--- config.mk ---
export PLATFORM = ihp-sg13g2
export DESIGN_NAME = conv2x2_window_gen
export DESIGN_NICKNAME = d
export VERILOG_FILES = /design/src/rtl/conv_pkg.sv /design/src/rtl/conv_line_buffer.sv /design/src/rtl/conv2x2_window_gen.sv
export SDC_FILE = /design/constraint.sdc
export NUM_CORES = 1
export LEC_CHECK = 0
export BUFFER_PORTS_ARGS = -buffer_cell sg13g2_buf_2
export CAP_MARGIN = 20
export CORE_MARGIN = 22
export CORE_UTILIZATION = 36
export CTS_BUF_LIST = sg13g2_buf_8
export DETAILED_ROUTE_END_ITERATION = 8
export GPL_TIMING_DRIVEN = 0
export PLACE_DENSITY_LB_ADDON = 0.1
export SYNTH_ARGS = -nofsm -noshare
export SYNTH_HDL_FRONTEND = slang
export SYNTH_SLANG_ARGS = --single-unit
--- constraint.sdc ---
create_clock -name clk -period 1.1 [get_ports clk]
set_clock_uncertainty 0.1 [all_clocks]
set_input_delay 0.11 -clock clk [delete_from_list [all_inputs] [get_ports clk]]
set_output_delay 0.11 -clock clk [all_outputs]
set_load 0.05 [all_outputs]
--- src/rtl/conv_pkg.sv ---
// Shared constants for the 2x2 convolution front end:
// default pixel width and packed window field layout.
package conv_pkg;

    localparam int DEF_DATA_W = 8;
    localparam int WIN_N      = 4;
    localparam int DEF_WIN_W  = WIN_N * DEF_DATA_W;

    typedef enum logic [1:0] {
        WIN_TL = 2'd0,
        WIN_TR = 2'd1,
        WIN_BL = 2'd2,
        WIN_BR = 2'd3
    } win_pos_e;

    localparam int TL_LSB = int'(WIN_TL) * DEF_DATA_W;
    localparam int TR_LSB = int'(WIN_TR) * DEF_DATA_W;
    localparam int BL_LSB = int'(WIN_BL) * DEF_DATA_W;
    localparam int BR_LSB = int'(WIN_BR) * DEF_DATA_W;

    function automatic int win_lsb(
        input win_pos_e pos,
        input int       dw
    );
        return int'(pos) * dw;
    endfunction

endpackage

--- src/rtl/conv_line_buffer.sv ---
// Pixel history shift register with taps at the previous pixel,
// one row back and one row plus one pixel back.
module conv_line_buffer
    import conv_pkg::*;
#(
    parameter int DATA_W = DEF_DATA_W,
    parameter int DEPTH  = 17
) (
    input  logic              clk,
    input  logic              shift_en,
    input  logic [DATA_W-1:0] din,
    output logic [DATA_W-1:0] tap_0,
    output logic [DATA_W-1:0] tap_n1,
    output logic [DATA_W-1:0] tap_n
);

    logic [DATA_W-1:0] hist [DEPTH];

    always_ff @(posedge clk) begin
        if (shift_en) begin
            hist[0] <= din;
            for (int i = 1; i < DEPTH; i++) begin
                hist[i] <= hist[i-1];
            end
        end
    end

    assign tap_0  = hist[0];
    assign tap_n1 = hist[DEPTH-2];
    assign tap_n  = hist[DEPTH-1];

endmodule

--- src/rtl/conv2x2_window_gen.sv ---
// Raster pixel stream to 2x2 window stream with a one-deep
// output register; one window per pixel at row>=1, col>=1.
module conv2x2_window_gen
    import conv_pkg::*;
#(
    parameter int DATA_W = DEF_DATA_W,
    parameter int IMG_W  = 16,
    parameter int IMG_H  = 16
) (
    input  logic                      clk,
    input  logic                      rst,
    input  logic [DATA_W-1:0]         pix_data,
    input  logic                      pix_sof,
    input  logic                      pix_valid,
    output logic                      pix_ready,
    output logic [WIN_N*DATA_W-1:0]   win_data,
    output logic                      win_eol,
    output logic                      win_eof,
    output logic                      win_valid,
    input  logic                      win_ready
);

    localparam int CW = $clog2(IMG_W);
    localparam int RW = $clog2(IMG_H);
    localparam logic [CW-1:0] COL_LAST = CW'(IMG_W - 1);
    localparam logic [RW-1:0] ROW_LAST = RW'(IMG_H - 1);

    localparam int TL = win_lsb(WIN_TL, DATA_W);
    localparam int TR = win_lsb(WIN_TR, DATA_W);
    localparam int BL = win_lsb(WIN_BL, DATA_W);
    localparam int BR = win_lsb(WIN_BR, DATA_W);

    logic [CW-1:0] col;
    logic [CW-1:0] col_cur;
    logic [CW-1:0] col_nxt;
    logic [RW-1:0] row;
    logic [RW-1:0] row_cur;
    logic [RW-1:0] row_nxt;

    logic accept;
    logic emit;
    logic at_eol;
    logic at_eof;

    logic [DATA_W-1:0] tap_prev;
    logic [DATA_W-1:0] tap_up;
    logic [DATA_W-1:0] tap_diag;

    logic [WIN_N*DATA_W-1:0] win_nxt;

    assign pix_ready = !win_valid || win_ready;
    assign accept    = pix_valid && pix_ready;

    conv_line_buffer #(
        .DATA_W (DATA_W),
        .DEPTH  (IMG_W + 1)
    ) u_line_buf (
        .clk      (clk),
        .shift_en (accept),
        .din      (pix_data),
        .tap_0    (tap_prev),
        .tap_n1   (tap_up),
        .tap_n    (tap_diag)
    );

    // SOF forces the current beat to (0,0) before any decision uses it
    always_comb begin
        col_cur = col;
        row_cur = row;
        col_nxt = col;
        row_nxt = row;
        at_eol  = 1'b0;
        at_eof  = 1'b0;
        emit    = 1'b0;
        win_nxt = '0;

        if (pix_sof) begin
            col_cur = '0;
            row_cur = '0;
        end

        at_eol = (col_cur == COL_LAST);
        at_eof = at_eol && (row_cur == ROW_LAST);
        emit   = accept && (col_cur != '0) && (row_cur != '0);

        if (at_eol) begin
            col_nxt = '0;
            if (row_cur == ROW_LAST) begin
                row_nxt = '0;
            end else begin
                row_nxt = row_cur + 1'b1;
            end
        end else begin
            col_nxt = col_cur + 1'b1;
            row_nxt = row_cur;
        end

        win_nxt[TL +: DATA_W] = tap_diag;
        win_nxt[TR +: DATA_W] = tap_up;
        win_nxt[BL +: DATA_W] = tap_prev;
        win_nxt[BR +: DATA_W] = pix_data;
    end

    always_ff @(posedge clk) begin
        if (rst) begin
            col <= '0;
            row <= '0;
        end else if (accept) begin
            col <= col_nxt;
            row <= row_nxt;
        end
    end

    always_ff @(posedge clk) begin
        if (rst) begin
            win_valid <= 1'b0;
            win_data  <= '0;
            win_eol   <= 1'b0;
            win_eof   <= 1'b0;
        end else if (emit) begin
            win_valid <= 1'b1;
            win_data  <= win_nxt;
            win_eol   <= at_eol;
            win_eof   <= at_eof;
        end else if (win_ready) begin
            win_valid <= 1'b0;
        end
    end

endmodule

# Word-level counts from Yosys, hierarchy flattened
# Memory sizes are Yosys's and may differ from the RTL's. A register that Yosys moved wholly into a read port is not among the register bits.
# Index checks and enable logic that the tools add are counted.
classes:
  multipliers: 0
  magnitude_cmp: 0
  n_shift: 0
  n_mux: 9
  n_bitwise: 0
  n_reduce_logical: 9
  n_eq_ne: 2
  div_mod_pow: 0
  n_addsub: 2
op_table:
  columns: ["op", "count"]
  rows:
  - ["$mux 4", 5]
  - ["$add 4x1->4 const B", 2]
  - ["$eq 4x4->1 const B", 2]
  - ["$reduce_bool 4->1", 2]
  - ["$logic_and 1x1->1", 4]
  - ["$mux 1", 4]
  - ["$reduce_bool 2->1", 1]
  - ["$logic_not 1->1", 1]
  - ["$logic_or 1x1->1", 1]
totals:
  latch_bits: 0
  inputBits: 13
  romBits: 0
  mem_count: 1
  output_inout_bits: 36
  ff_bits: 43
  ramBits: 136
  elab_cells: 29
mem_list:
  columns: ["memory", "depth", "width", "rd", "rd_ports_with_merged_regs", "write_ports", "line", "rtl"]
  rows:
  - ["u_line_buf.hist", 17, 8, 17, 1, 17, "conv_line_buffer.sv:17", "logic [DATA_W-1:0] hist [DEPTH];"]

# Logic depth before layout (Yosys ltp)
# Gate-level depths: netlist (run 1).
logic_depth:
  depth_word: 6
  ltp_mapped: 7
  ltp_nobuf: 4

# Hierarchy
# From an unflattened synthesis (run 1), not the netlist that was laid out.
unflattened:
  hier_cells: 522
  area_unflattened_um2: 13667.8
by_module_without_submodules:
  columns: ["module", "cells_each", "area_each_um2", "seq_area_each_um2", "instances"]
  rows:
  - ["conv_line_buffer", 312, 9806.8, 6662.5, 1]
  - ["conv2x2_window_gen", 210, 3861.0, 2106.5, 1]

# Worst setup path before layout (run 1)
# No wires, ideal clock.
synth_path:
  kind: "reg-to-reg"
  startpoint: "register win_valid"
  endpoint: "memory u_line_buf.hist[0][2] in the netlist's numbering"
  synth_period_minus_slack_ns: 1.215
  setup_slack_ns: -0.115
  t_required_ns: 0.878
  t_arrival_ns: 0.994
  path_stages_with_launch: 8
  n_path_buf: 4
  setup_time_ns: 0.122
  path_cell_list: "dfrbpq_1 -> nand2b_1 -> buf_4 -> nand2_2 -> buf_4 -> buf_8 -> buf_8 -> mux2_1"
synth_rtl:
  columns: ["element", "line", "rtl"]
  rows:
  - ["from (decl)", "conv2x2_window_gen.sv:19", "output logic win_valid,"]
  - ["from (signal assigned)", "conv2x2_window_gen.sv:116", "win_valid <= 1'b0;"]
  - ["from (signal assigned)", "conv2x2_window_gen.sv:121", "win_valid <= 1'b1;"]
  - ["from (signal assigned)", "conv2x2_window_gen.sv:126", "win_valid <= 1'b0;"]
  - ["to (decl)", "conv_line_buffer.sv:17", null]

# Worst setup path after layout (run 1)
layout_path:
  startpoint: "register col[2]"
  endpoint: "register win_data[25]"
layout_between:
  elab_chain_len: 4
layout_rtl:
  columns: ["element", "line", "rtl"]
  rows:
  - ["from (decl)", "conv2x2_window_gen.sv:33", "logic [CW-1:0] col;"]
  - ["from (signal assigned)", "conv2x2_window_gen.sv:109", "col <= col_nxt;"]
  - ["$mux 4", "conv2x2_window_gen.sv:77", "if (pix_sof) begin"]
  - ["$reduce_bool 4->1", "conv2x2_window_gen.sv:84", "emit = accept && (col_cur != '0) && (row_cur != '0);"]
  - ["$logic_and 1x1->1 (2 in a row)", "conv2x2_window_gen.sv:84", null]
  - ["to (signal assigned)", "conv2x2_window_gen.sv:122", "win_data <= win_nxt;"]
  - ["to (decl)", "conv2x2_window_gen.sv:16", "output logic [WIN_N*DATA_W-1:0] win_data,"]
# Every way passes these cells.
# A chain may end at the register's enable or synchronous reset.

==> results, run 1 <==
- The core region is 36,100 um2.
- In this run the remaining antenna-violating nets after routing total 0.
- The sum of overflow across all layers after global routing is 0.
- The initial core utilization is 36.5%.
- Detailed routing inserted a total of 4,343 vias.
- The startpoint type of the worst setup path is a flop.
- Data on the critical path is required at its endpoint by 1.18 ns.
- At the end of the flow the core is filled with cells to 50.5%.
- A synthesized cell averages 26.2 um2.
- The root buffer cell chosen for the clock tree is sg13g2_buf_8.
- The hold violation count in the final report is 0.
- The depth of the CTS H-tree is 5.
- The number of design-rule violations left by the first detailed-router iteration is 149.
- In this run the cell area of the synthesized design comes to 13,200 um2.
- The floorplan die area is 55,400 um2.
- The number of vias per cell is 5.11.
- The clock tree from TritonCTS is done.
- The total power of the final layout is 0.0188 W.
- After synthesis the netlist holds a flip-flop and latch count of 179.
- The routed wire length is 21,100 um.
- The Yosys step of the flow raised 2 warnings.
- The floorplan has 50 rows.
- In the post-synthesis netlist, the biggest area contributors are sg13g2_dfrbpq_1 (66%), sg13g2_mux2_1 (19%), sg13g2_nand2_1 (3.8%), sg13g2_buf_8 (3.6%), sg13g2_a21oi_1 (3.0%).
- The clock latency at the later pin of the worst-skew pair is 0.31 ns.
- At the end of routability-driven placement, the weighted congestion stood at 0.521.
- The most common flop cell mapped by yosys is sg13g2_dfrbpq_1.
- In this run, placement finished with an instance count of 755.
- After detailed routing, the number of remaining DRC violations is 0.
- In this run the power density over the cells is 1030 nW/um2.
- The area share of the largest cell type after synthesis is 66.5%.
- The clock tree buffer depth is 3.
- For this floorplan the total number of well-tap instances is 0.
- The setup check on the worst reg-to-reg path leaves a slack of -0.03 ns.
- The number of setup violations in the final report is 76.
- The count of pins on the block boundary is 49.
- The number of clock buffers added by TritonCTS is 49.
- At the placement stage, the worst setup path has a slack of -0.838 ns.
- The number of max-slew violations in the final report came to 0.
- The HPWL after detailed placement is 14,800 um.
- The final cycle utilization of the critical path is 103%.
- The most frequent standard cell in the layout excluding fill and tap cells is sg13g2_tiehi.
- Static timing analysis puts the maximum clock frequency at 884 MHz.
- Dividing the detail-routed wire length by the instance count gives 24.8 um.
- The largest net degree at the start of global routing is 17.
- The global-route total usage across every layer is 5.21%.
- The worst min-delay path category is in -> reg.
- The number of max-fanout violations in the final report came to 1.
- The register clock-pin slew on the reported worst setup and hold paths is 0.03 ns.
- The cell taking the most area after synthesis is sg13g2_dfrbpq_1.
- STA puts the critical path data arrival time at 1.21 ns.
- In the synthesized netlist, the number of instances is 504.
- After the flow finishes, the layout carries non-filler instances totaling 850.
- The first TritonRoute pass finished after 4 iterations.
- Measured along the y axis, the die boundary spans 235 um.
- The count of unique library cells instantiated by Yosys is 24.
- In this run the tool buffered the top-level ports with 46 buffer cells.
- The wire length of the first global-routing pass is 32,700 um.
- The tool flagged a number of max-cap violations equal to 0.
- The highest ir drop seen on vdd is 0.0142 V.
- The number of antenna violations at the first check in global routing is 0.
- The number of global-route vias before repair came to 4,752.
- The kind of end point of the critical path is a flop.
- The normalized max-slew margin is 87.5%.
- Counting I/O delays and the setup requirement, the final critical path takes 1.13 ns.
- The proportion of layout cells with a drive suffix above 1 is 28.2%.
- The flow ran to the end, but the final reports show violations.
- For this design the static power due to leakage is 1270 nW.
- The die is 235 um wide.
- After synthesis, flip-flops and latches occupy 66.5% of the total area.
- The repair_antennas step left the layout with diodes totalling 0.
- The highest net fanout along the worst path is 8.
- The library cells used most frequently in the layout, excluding fill and tap cells, are sg13g2_tiehi (179), sg13g2_dfrbpq_1 (171), sg13g2_mux2_1 (137).
- The worst-case setup margin in the final layout is -0.0310 ns.
- The area growth from synthesis to layout is 38.1%.
- At the pin with the least slew margin, the transition time is 0.315 ns.
- The critical path class is reg -> reg.
- Setup repair after global routing could not meet its margin everywhere.
- The tree built by TritonCTS fans out to 179 sinks.
- After the last flow step, the layout net total stands at 852.
- The checks that failed: max-fanout violations, negative setup slack.
-- stage by stage --
stage | cell area (um2) | setup TNS, ns | hold WS, ns
6_report | 18200 | -0.772 | 0.0451
5_1_grt | 18200 | -5.64 | 0.0501
4_1_cts | 17800 | -4.62 | 0.0158
3_5_place_dp | 15200 | -80.12 | 0.189
3_3_place_gp | 15000 | -0.0626 | 0.184
2_1_floorplan | 14600 | -0.203 | 0.114
-- layout make-up --
type                    count  area, um2
tie cells                 179       1300
flip-flops and latches    179       8780
clock inverters            13       70.8
repair buffers            113       1980
inverters                   3       16.3
clock buffers              49       1160
multi-input cells         286       4100
plain buffers              28        818
fillers                  1952      17900
-- path summary, 6_finish.rpt --
kind / startpoint / depth (start not counted) / endpoint
worst min register to register: win_data[2]$_SDFFE_PP0P_ / 2 / win_data[2]$_SDFFE_PP0P_
worst min-delay path: rst / 3 / row[2]$_SDFFE_PP0P_
worst max register to register: col[2]$_SDFFE_PP0P_ / 7 / win_data[25]$_SDFFE_PP0P_
worst max-delay path: col[2]$_SDFFE_PP0P_ / 7 / win_data[25]$_SDFFE_PP0P_
-- layer usage --
metal	wire length, um	track usage, %	up-vias
Metal5	1	0	-
Metal4	163	0	2
Metal3	9580	8.89	48
Metal2	11300	12.3	1880
Metal1	-	-	2413
-- critical path, cell delays in order, from the launching register on --
cell and delay (ns):
sg13g2_dfrbpq_2 0.20, sg13g2_or4_1 0.22, sg13g2_and4_1 0.11, sg13g2_buf_8 0.10
sg13g2_buf_8 0.08, sg13g2_buf_8 0.08, sg13g2_nand2_1 0.05, sg13g2_a21oi_2 0.06
-- logic make-up (layout without fill, tap and decap cells) --
kind of cell,Yosys count,after routing,share of synthesized area [%]
simple gates,97,97,6.15
mux,137,137,18.8
flops,179,179,66.5
other cells,1,179,0.0550
buf+inv,38,206,4.86
compound gates,52,52,3.60
-- Yosys cell counts (2+ instances only) --
cell type	count
sg13g2_nand4_1	6
sg13g2_buf_4	5
sg13g2_buf_2	4
sg13g2_nand2_1	69
sg13g2_nand3_1	3
sg13g2_or4_1	4
sg13g2_buf_1	6
sg13g2_o21ai_1	7
sg13g2_buf_8	20
sg13g2_inv_1	3
sg13g2_a21oi_1	44
sg13g2_nor2_1	5
sg13g2_and4_1	2
sg13g2_dfrbpq_1	179
sg13g2_and2_1	2
sg13g2_mux2_1	137
-- power by group --
| part | switching (W) | total (W) | internal [W] |
|---|---|---|---|
| clock | 0.00188 | 0.00518 | 0.00330 |
| sequential | 0.000676 | 0.0120 | 0.0113 |
| combinational | 0.000409 | 0.00157 | 0.00116 |
-- repair_timing --
action | CTS | global route
pin swaps | 37 | 25
endpoints found under the setup margin | 177 | 167
endpoints found under the hold margin | 18 | 0
resized for setup | 149 | 46
setup buffers | 19 | 14
hold buffers | 10 | 0
-- registers in the layout (all words and copies together), names as in the netlist --
| signal | count |
|---|---|
| u_line_buf.hist | 136 |
| win_data | 32 |
| col | 4 |
| row | 4 |
| win_eof | 1 |
| win_eol | 1 |
| win_valid | 1 |
Power figures use the tool's default switching activity.
==> run 2, diff against run 1 <==
--- a/config.mk
+++ b/config.mk
@@ -12,6 +12,7 @@
 export CTS_BUF_LIST = sg13g2_buf_8
 export DETAILED_ROUTE_END_ITERATION = 8
 export GPL_TIMING_DRIVEN = 0
+export MAX_ROUTING_LAYER = Metal4
 export PLACE_DENSITY_LB_ADDON = 0.1
 export SYNTH_ARGS = -nofsm -noshare
 export SYNTH_HDL_FRONTEND = slang
==> run 2 against run 1 <==
Compared with the run above:
- the run still ends with max-fanout violations, negative setup slack unresolved
- setup slack gained 0.0017 ns
- non-clock buffer count is the same
- first-iteration DRC count shrank 4.7%
- combinational power is essentially flat
- utilization shrank 0.075 points
- clock power is essentially flat
- die area is the same
- sequential share of layout area grew 0.072 points
- cell count is the same
- largest cell class unchanged
==> results, run 2 (synthesized netlist as in run 1, its figures left out) <==
- The run finished, with violations left.
- The final reports fail on max-fanout violations, negative setup slack.
- The data required time of the critical path is 1.18 ns.
- The layout overhead on the synthesized area is 37.9%.
- Clock tree synthesis inserted a total of 49 buffers.
- Traced cell by cell, the critical path runs through or4_1, and4_1, buf_8, buf_8, buf_8, nand2_1, a21oi_2.
- At the pin with the least slew margin, the transition time is 0.316 ns.
- The floorplan step defined a die boundary enclosing 55,400 um2.
- 49 I/O pins were placed.
- The quantity of I/O buffers inserted on ports is 46.
- The register containing the most flip-flops in the final layout is u_line_buf.hist.
- At the end of the flow, the number of nets in the layout was 852.
- The sum of overflow across all layers after global routing is 0.
- Hold is met by 0.0383 ns.
- The number of antenna violations at the first check in global routing is 0.
- The most frequent standard cell in the layout excluding fill and tap cells is sg13g2_tiehi.
- The wire length of the first global-routing pass is 32,700 um.
- TritonCTS built the clock tree.
- In the final routing, the length of wire on Metal2 measures 11,300 um.
- The register with the most flip-flops in the layout has 136 of them.
- The later pin in the worst-skew pair is clocked with a latency of 0.30 ns.
- Global routing used 7.22% of the available tracks.
- Setup violations remaining at the end of the flow were counted as 73.
- The placeable core region is 36,100 um2.
- The die is 235 um wide.
- The post-route standard cell area excluding fillers is 18,200 um2.
- The routed wire length is 21,000 um.
- Setup total negative slack on the finished layout was measured at -0.625 ns.
- The largest registers in the layout are u_line_buf.hist x136, win_data x32.
- The hold violation count in the final report is 0.
- The power density normalized to cell area is 1030 nW/um2.
- Across all setup checks in the final design, the least slack found is -0.0293 ns.
- The kind of end point of the critical path is a flop.
- The highest achievable clock rate is 886 MHz.
- The detailed-routed wire length on Metal3 is 9540 um.
- The antenna diode instance count is 0.
- The number of buffers and inverters on the critical path is 3.
- The number of well taps is 0.
- The clock tree buffer depth is 3.
- The min-delay analysis places its worst path in the category in -> reg.
- The worst path uses 103% of the clock period.
- The congestion estimate from routability-driven global placement came to 0.645.
- The number of remaining DRC errors is 0.
- The total number of vias is 4,309.
- The slowest stage of the critical path belongs to the cell sg13g2_or4_1.
- For this run, the slowest stage of the critical path takes 0.22 ns.
- The number of max-slew violations in the final report is 0.
- The count of antenna-violating nets left after detailed routing is 0.
- The number of global-route vias before repair is 4,805.
- After detailed routing, the number of vias per cell comes to 5.07.
- The proportion of layout cells with a drive suffix above 1 is 28.1%.
- Setup repair after global routing could not meet its margin everywhere.
- The kind of cell adding the most delay to the critical path is simple AND/OR/NAND/NOR gates.
- Clock-pin slew was measured on the worst setup and hold paths at 0.03 ns.
- The buffer cell driving the clock tree root is sg13g2_buf_8.
- Subtracting the final worst setup slack from the clock period gives 1.13 ns.
- The average wire length per cell after detail routing is 24.7 um.
- Cells fill 50.4% of the core in the end.
- Across the run, the number of max-cap violations was 0.
- Data arrives at the worst endpoint at 1.21 ns.
- The H-tree generated during clock tree synthesis spans 5 levels.
- Detailed placement ended at an HPWL of 14,800 um.
- The startpoint type of the worst setup path is a flop.
- The critical path class is reg -> reg.
- Summed over all cells, the static leakage comes to 1270 nW.
- The largest net degree at the start of global routing is 17.
- The most prevalent standard cell on the critical path is sg13g2_buf_8.
- The number of max-fanout violations in the final report came to 1.
- The pre-antenna-repair detailed-routing pass consisted of 4 iterations.
- The number of design-rule violations left by the first detailed-router iteration is 142.
- After floorplanning, the core was divided into 50 placement rows.
- After detailed placement, the total cell area comes to 15,200 um2.
- In this run the worst path has a maximum fanout of 8.
- The die is 235 um tall.
- The clock net in this run drives a total of 179 sinks.
- The normalized max-slew margin is 87.4%.
- The highest ir drop seen on vdd is 0.0142 V.
- The initial utilization of the core area, before any placement, comes to 36.5%.
- Wire segments on Metal4 add up to 127 um in the final route.
- The top cell types in the final layout, fill and taps aside, are sg13g2_tiehi (179), sg13g2_dfrbpq_1 (171), sg13g2_mux2_1 (137).
[run 2: repair_timing]
item | CTS | global route
hold buffers | 10 | 0
pin swaps | 37 | 25
endpoints found under the hold margin | 18 | 0
setup buffers | 19 | 14
resized for setup | 149 | 43
endpoints found under the setup margin | 177 | 167
[run 2: routing by layer]
metal   global-route usage (%)  part of all wire [%]  up-vias
Metal1                       -                     -     2415
Metal2                    12.3                    54     1857
Metal3                    8.91                    45       37
Metal4                       0                  0.60        0
Metal5                       -                     0        -
[run 2: worst reg2reg max path, stage delays in order, from the launching register on]
cell	delay, ns
sg13g2_dfrbpq_2	0.20
sg13g2_or4_1	0.22
sg13g2_and4_1	0.11
sg13g2_buf_8	0.10
sg13g2_buf_8	0.08
sg13g2_buf_8	0.08
sg13g2_nand2_1	0.05
sg13g2_a21oi_2	0.06
[run 2: area by class of cell]
| class | instances | area (um2) |
|---|---|---|
| Fill cell | 1950 | 17900 |
| Sequential cell | 179 | 8780 |
| Multi-Input combinational cell | 286 | 4090 |
| Timing Repair Buffer | 113 | 1960 |
| Tie cell | 179 | 1300 |
| Clock buffer | 49 | 1160 |
| Buffer | 28 | 818 |
| Clock inverter | 13 | 70.8 |
| Inverter | 3 | 16.3 |
[run 2: report_power, final]
group	internal (W)	switching, W
combinational	0.00116	0.000411
sequential	0.0113	0.000674
clock	0.00330	0.00188
total	0.0158	0.00296
[run 2: final timing paths]
kind                                  start                         to  slack, ns  cells after the start
setup / recovery        col[2]$_SDFFE_PP0P_  win_data[25]$_SDFFE_PP0P_      -0.03                      7
hold / removal                    pix_valid        row[0]$_SDFFE_PP0P_       0.04                      4
setup reg to reg        col[2]$_SDFFE_PP0P_  win_data[25]$_SDFFE_PP0P_      -0.03                      7
hold reg to reg   win_data[13]$_SDFFE_PP0P_  win_data[13]$_SDFFE_PP0P_       0.20                      2
[run 2: per-stage QoR]
step                      total power (W)  cells  worst slack [ns]
final                              0.0188    850           -0.0293
after global routing               0.0195    850            -0.101
after CTS                          0.0189    841           -0.0713
after detailed placement           0.0135    755            -0.838
after global placement             0.0134    728           -0.0126
after floorplan                    0.0131    682          -0.00382
==> run 3, diff against run 2 <==
--- a/config.mk
+++ b/config.mk
@@ -14,6 +14,8 @@
 export GPL_TIMING_DRIVEN = 0
 export MAX_ROUTING_LAYER = Metal4
 export PLACE_DENSITY_LB_ADDON = 0.1
+export RECOVER_POWER = 50
+export REMOVE_ABC_BUFFERS = 1
 export SYNTH_ARGS = -nofsm -noshare
 export SYNTH_HDL_FRONTEND = slang
 export SYNTH_SLANG_ARGS = --single-unit
==> run 3 against run 2 <==
Compared with the run above:
- first-iteration DRC count fell by 11%
- the run still ends with max-fanout violations, negative setup slack unresolved
- routed wire length fell by 3.8%
- clock power about the same
- cell count rose by 0.82%
- sequential share of layout area barely moved
- flip-flop and latch count unchanged
- largest power group unchanged
- non-clock buffer count increased by 7
- fmax is 5.5% lower
- worst hold slack improved by 0.0049 ns
- global-route usage shrank 0.30 points
- via count grew 0.86%
==> results, run 3 (synthesized netlist as in run 1, its figures left out) <==
- The flow ran to the end, but the final reports show violations.
- The checks that failed: max-fanout violations, negative setup slack.
- The share of the core filled with cells in the final layout is 50.4%.
- Input and output buffers added on the ports amount to 48.
- The total number of nets in the final design is 859.
- The antenna diode instance count is 0.
- STA classifies the critical path endpoint as a flop.
- The startpoint type of the worst setup path is a flop.
- CTS saw 179 sinks.
- The first TritonRoute pass finished after 4 iterations.
- The largest registers in the layout are u_line_buf.hist x136, win_data x32.
- The vertical extent of the die is 235 um.
- The most frequent standard cell in the layout excluding fill and tap cells is sg13g2_tiehi.
- Setup repair after global routing could not meet its margin everywhere.
- Setup violations remaining at the end of the flow were counted as 106.
- The tool flagged a number of max-cap violations equal to 0.
- The critical path class is reg -> reg.
- The number of max-fanout violations in the final report is 1.
- The detailed router finished its first iteration with 127 violations.
- The register with the most flip-flops in the layout has 136 of them.
- The average wire length per cell after detail routing is 23.6 um.
- The number of max-slew violations in the final report came to 0.
- For this run, the total global-route usage over all layers was measured as 6.92%.
- Subtracting the final worst setup slack from the clock period gives 1.20 ns.
- The capturing element of the worst setup path is row[1]$_SDFFE_PP0P_.
- For the pin with the worst max-slew slack, the measured transition is 0.372 ns.
- Total power for the finished layout comes to 0.0188 W.
- The total negative slack for setup checks is -3.93 ns.
- The worst-case setup margin in the final layout is -0.0955 ns.
- TritonCTS built the clock tree.
- The wire length of the first global-routing pass is 32,000 um.
- In this run the register-to-register setup slack is -0.1 ns.
- Global routing finished with a remaining overflow of 0.
- The routed wire length is 20,200 um.
- The number of clock buffers inserted by TritonCTS is 49.
- The worst hold path passes through 4 cells.
- The number of rows created at floorplan is 50.
- The buffer cell driving the clock tree root is sg13g2_buf_8.
- The initial core utilization is 36.5%.
- The post-place instance area is 14,600 um2.
- Entering global routing, the biggest net connects 17 pins.
- The depth of the CTS H-tree is 5.
- The width of the chip is 235 um.
- The clock latency at the later pin of the worst-skew pair is 0.30 ns.
- The number of vias per cell is 5.07.
- The worst min-delay path category is in -> reg.
- For this design the ratio of total power to cell area is 1030 nW/um2.
- The number of well taps is 0.
- The number of antenna violations at the first check in global routing is 0.
- The count of antenna-violating nets left after detailed routing is 0.
- The post-route non-filler standard cell count is 857.
- No sink is reached through more buffers than the 3 on the longest clock path.
- In this run, placement finished with an instance count of 739.
- Compared with the post-synthesis result, the final layout area differs by 38.0%.
- The number of global-route vias before repair is 4,910.
- The data required time of the critical path is 1.18 ns.
- Of the cells placed in the final design, the portion with a size suffix greater than 1 is 27.7%.
- During I/O placement, the number of pins put on the boundary was 49.
- For this run, the top clock speed supported by timing is 836 MHz.
- The end of the worst register-to-register path is row[1]$_SDFFE_PP0P_.
- The normalized max-slew margin is 85.2%.
- The register containing the most flip-flops in the final layout is u_line_buf.hist.
- In this run the worst path has a maximum fanout of 7.
- Detailed placement ended at an HPWL of 13,700 um.
- For this design the static power due to leakage is 1270 nW.
- The floorplan die area is 55,400 um2.
- Measured in cells, the most critical reg-to-reg path has a length of 8.
- In this run the worst setup path begins at win_valid$_SDFFE_PP0P_.
- The start of the worst register-to-register path is win_valid$_SDFFE_PP0P_.
- The floorplan step defined a core boundary enclosing 36,100 um2.
- Clock-pin slew was measured on the worst setup and hold paths at 0.03 ns.
- The hold violation count in the final report was 0.
- In the layout the commonest cells are sg13g2_tiehi (179), sg13g2_dfrbpq_1 (172), sg13g2_mux2_1 (137).
- IR analysis of the VDD net gives a maximum drop of 0.0155 V.
- In the routed design, unresolved DRC markers number 0.
- The post-route standard cell area excluding fillers is 18,200 um2.
- The total number of vias is 4,346.
- The final weighted congestion in routability-driven placement is 0.613.
- After layout, the worst path uses 109% of the clock period.
- Data on the critical path arrives at its endpoint at 1.27 ns.
==> run 3: worst min path at each step <==
stage,startpoint,slack [ns],end
2_1_floorplan,rst,0.06,col[1]$_SDFFE_PP0P_
3_3_place_gp,win_data[16]$_SDFFE_PP0P_,0.19,win_data[16]$_SDFFE_PP0P_
3_5_place_dp,rst,0.17,win_data[4]$_SDFFE_PP0P_
4_1_cts,win_ready,0.01,win_valid$_SDFFE_PP0P_
5_1_grt,pix_valid,0.05,row[0]$_SDFFE_PP0P_
6_report,pix_valid,0.04,row[0]$_SDFFE_PP0P_
==> run 3: routing by layer <==
layer	up-vias	wire length (um)	track usage [%]
Metal3	28	9060	8.32
Metal5	-	0	-
Metal2	1899	11000	12.0
Metal4	0	133	0
Metal1	2419	-	-
==> run 3: power breakdown <==
| group | total, W | internal [W] | switching [W] |
|---|---|---|---|
| combinational | 0.00161 | 0.00118 | 0.000427 |
| sequential | 0.0120 | 0.0113 | 0.000636 |
| clock | 0.00518 | 0.00330 | 0.00188 |
==> run 3: what timing repair did <==
action | CTS | global route
setup buffers | 38 | 16
hold buffers | 10 | 0
cloned | 0 | 0
endpoints found under the hold margin | 18 | 0
resized for setup | 178 | 74
endpoints found under the setup margin | 178 | 174
pin swaps | 21 | 37
==> run 3: cell type report <==
type / count / area (um2)
Sequential cell: 179 / 8780
Tie cell: 179 / 1300
Multi-Input combinational cell: 286 / 4090
Fill cell: 1940 / 17900
Timing Repair Buffer: 148 / 2790
Clock inverter: 13 / 70.8
Clock buffer: 49 / 1160
Inverter: 3 / 16.3
==> run 3: critical path, stage by stage (launching register included) <==
cell and delay (ns):
sg13g2_dfrbpq_1 0.18, sg13g2_nand2b_1 0.08, sg13g2_buf_8 0.09, sg13g2_nand2_2 0.13, sg13g2_buf_8 0.13, sg13g2_buf_16 0.08, sg13g2_buf_16 0.07, sg13g2_o21ai_1 0.13
sg13g2_a21oi_1 0.08
==> run 3: stage by stage <==
stage | hold WS, ns | setup WS, ns
floorplan | 0.0627 | -1.54
global placement | 0.186 | -1.67
detailed placement | 0.167 | -0.792
CTS | 0.0150 | -0.0525
global route | 0.0495 | -0.156
finish | 0.0432 | -0.0955
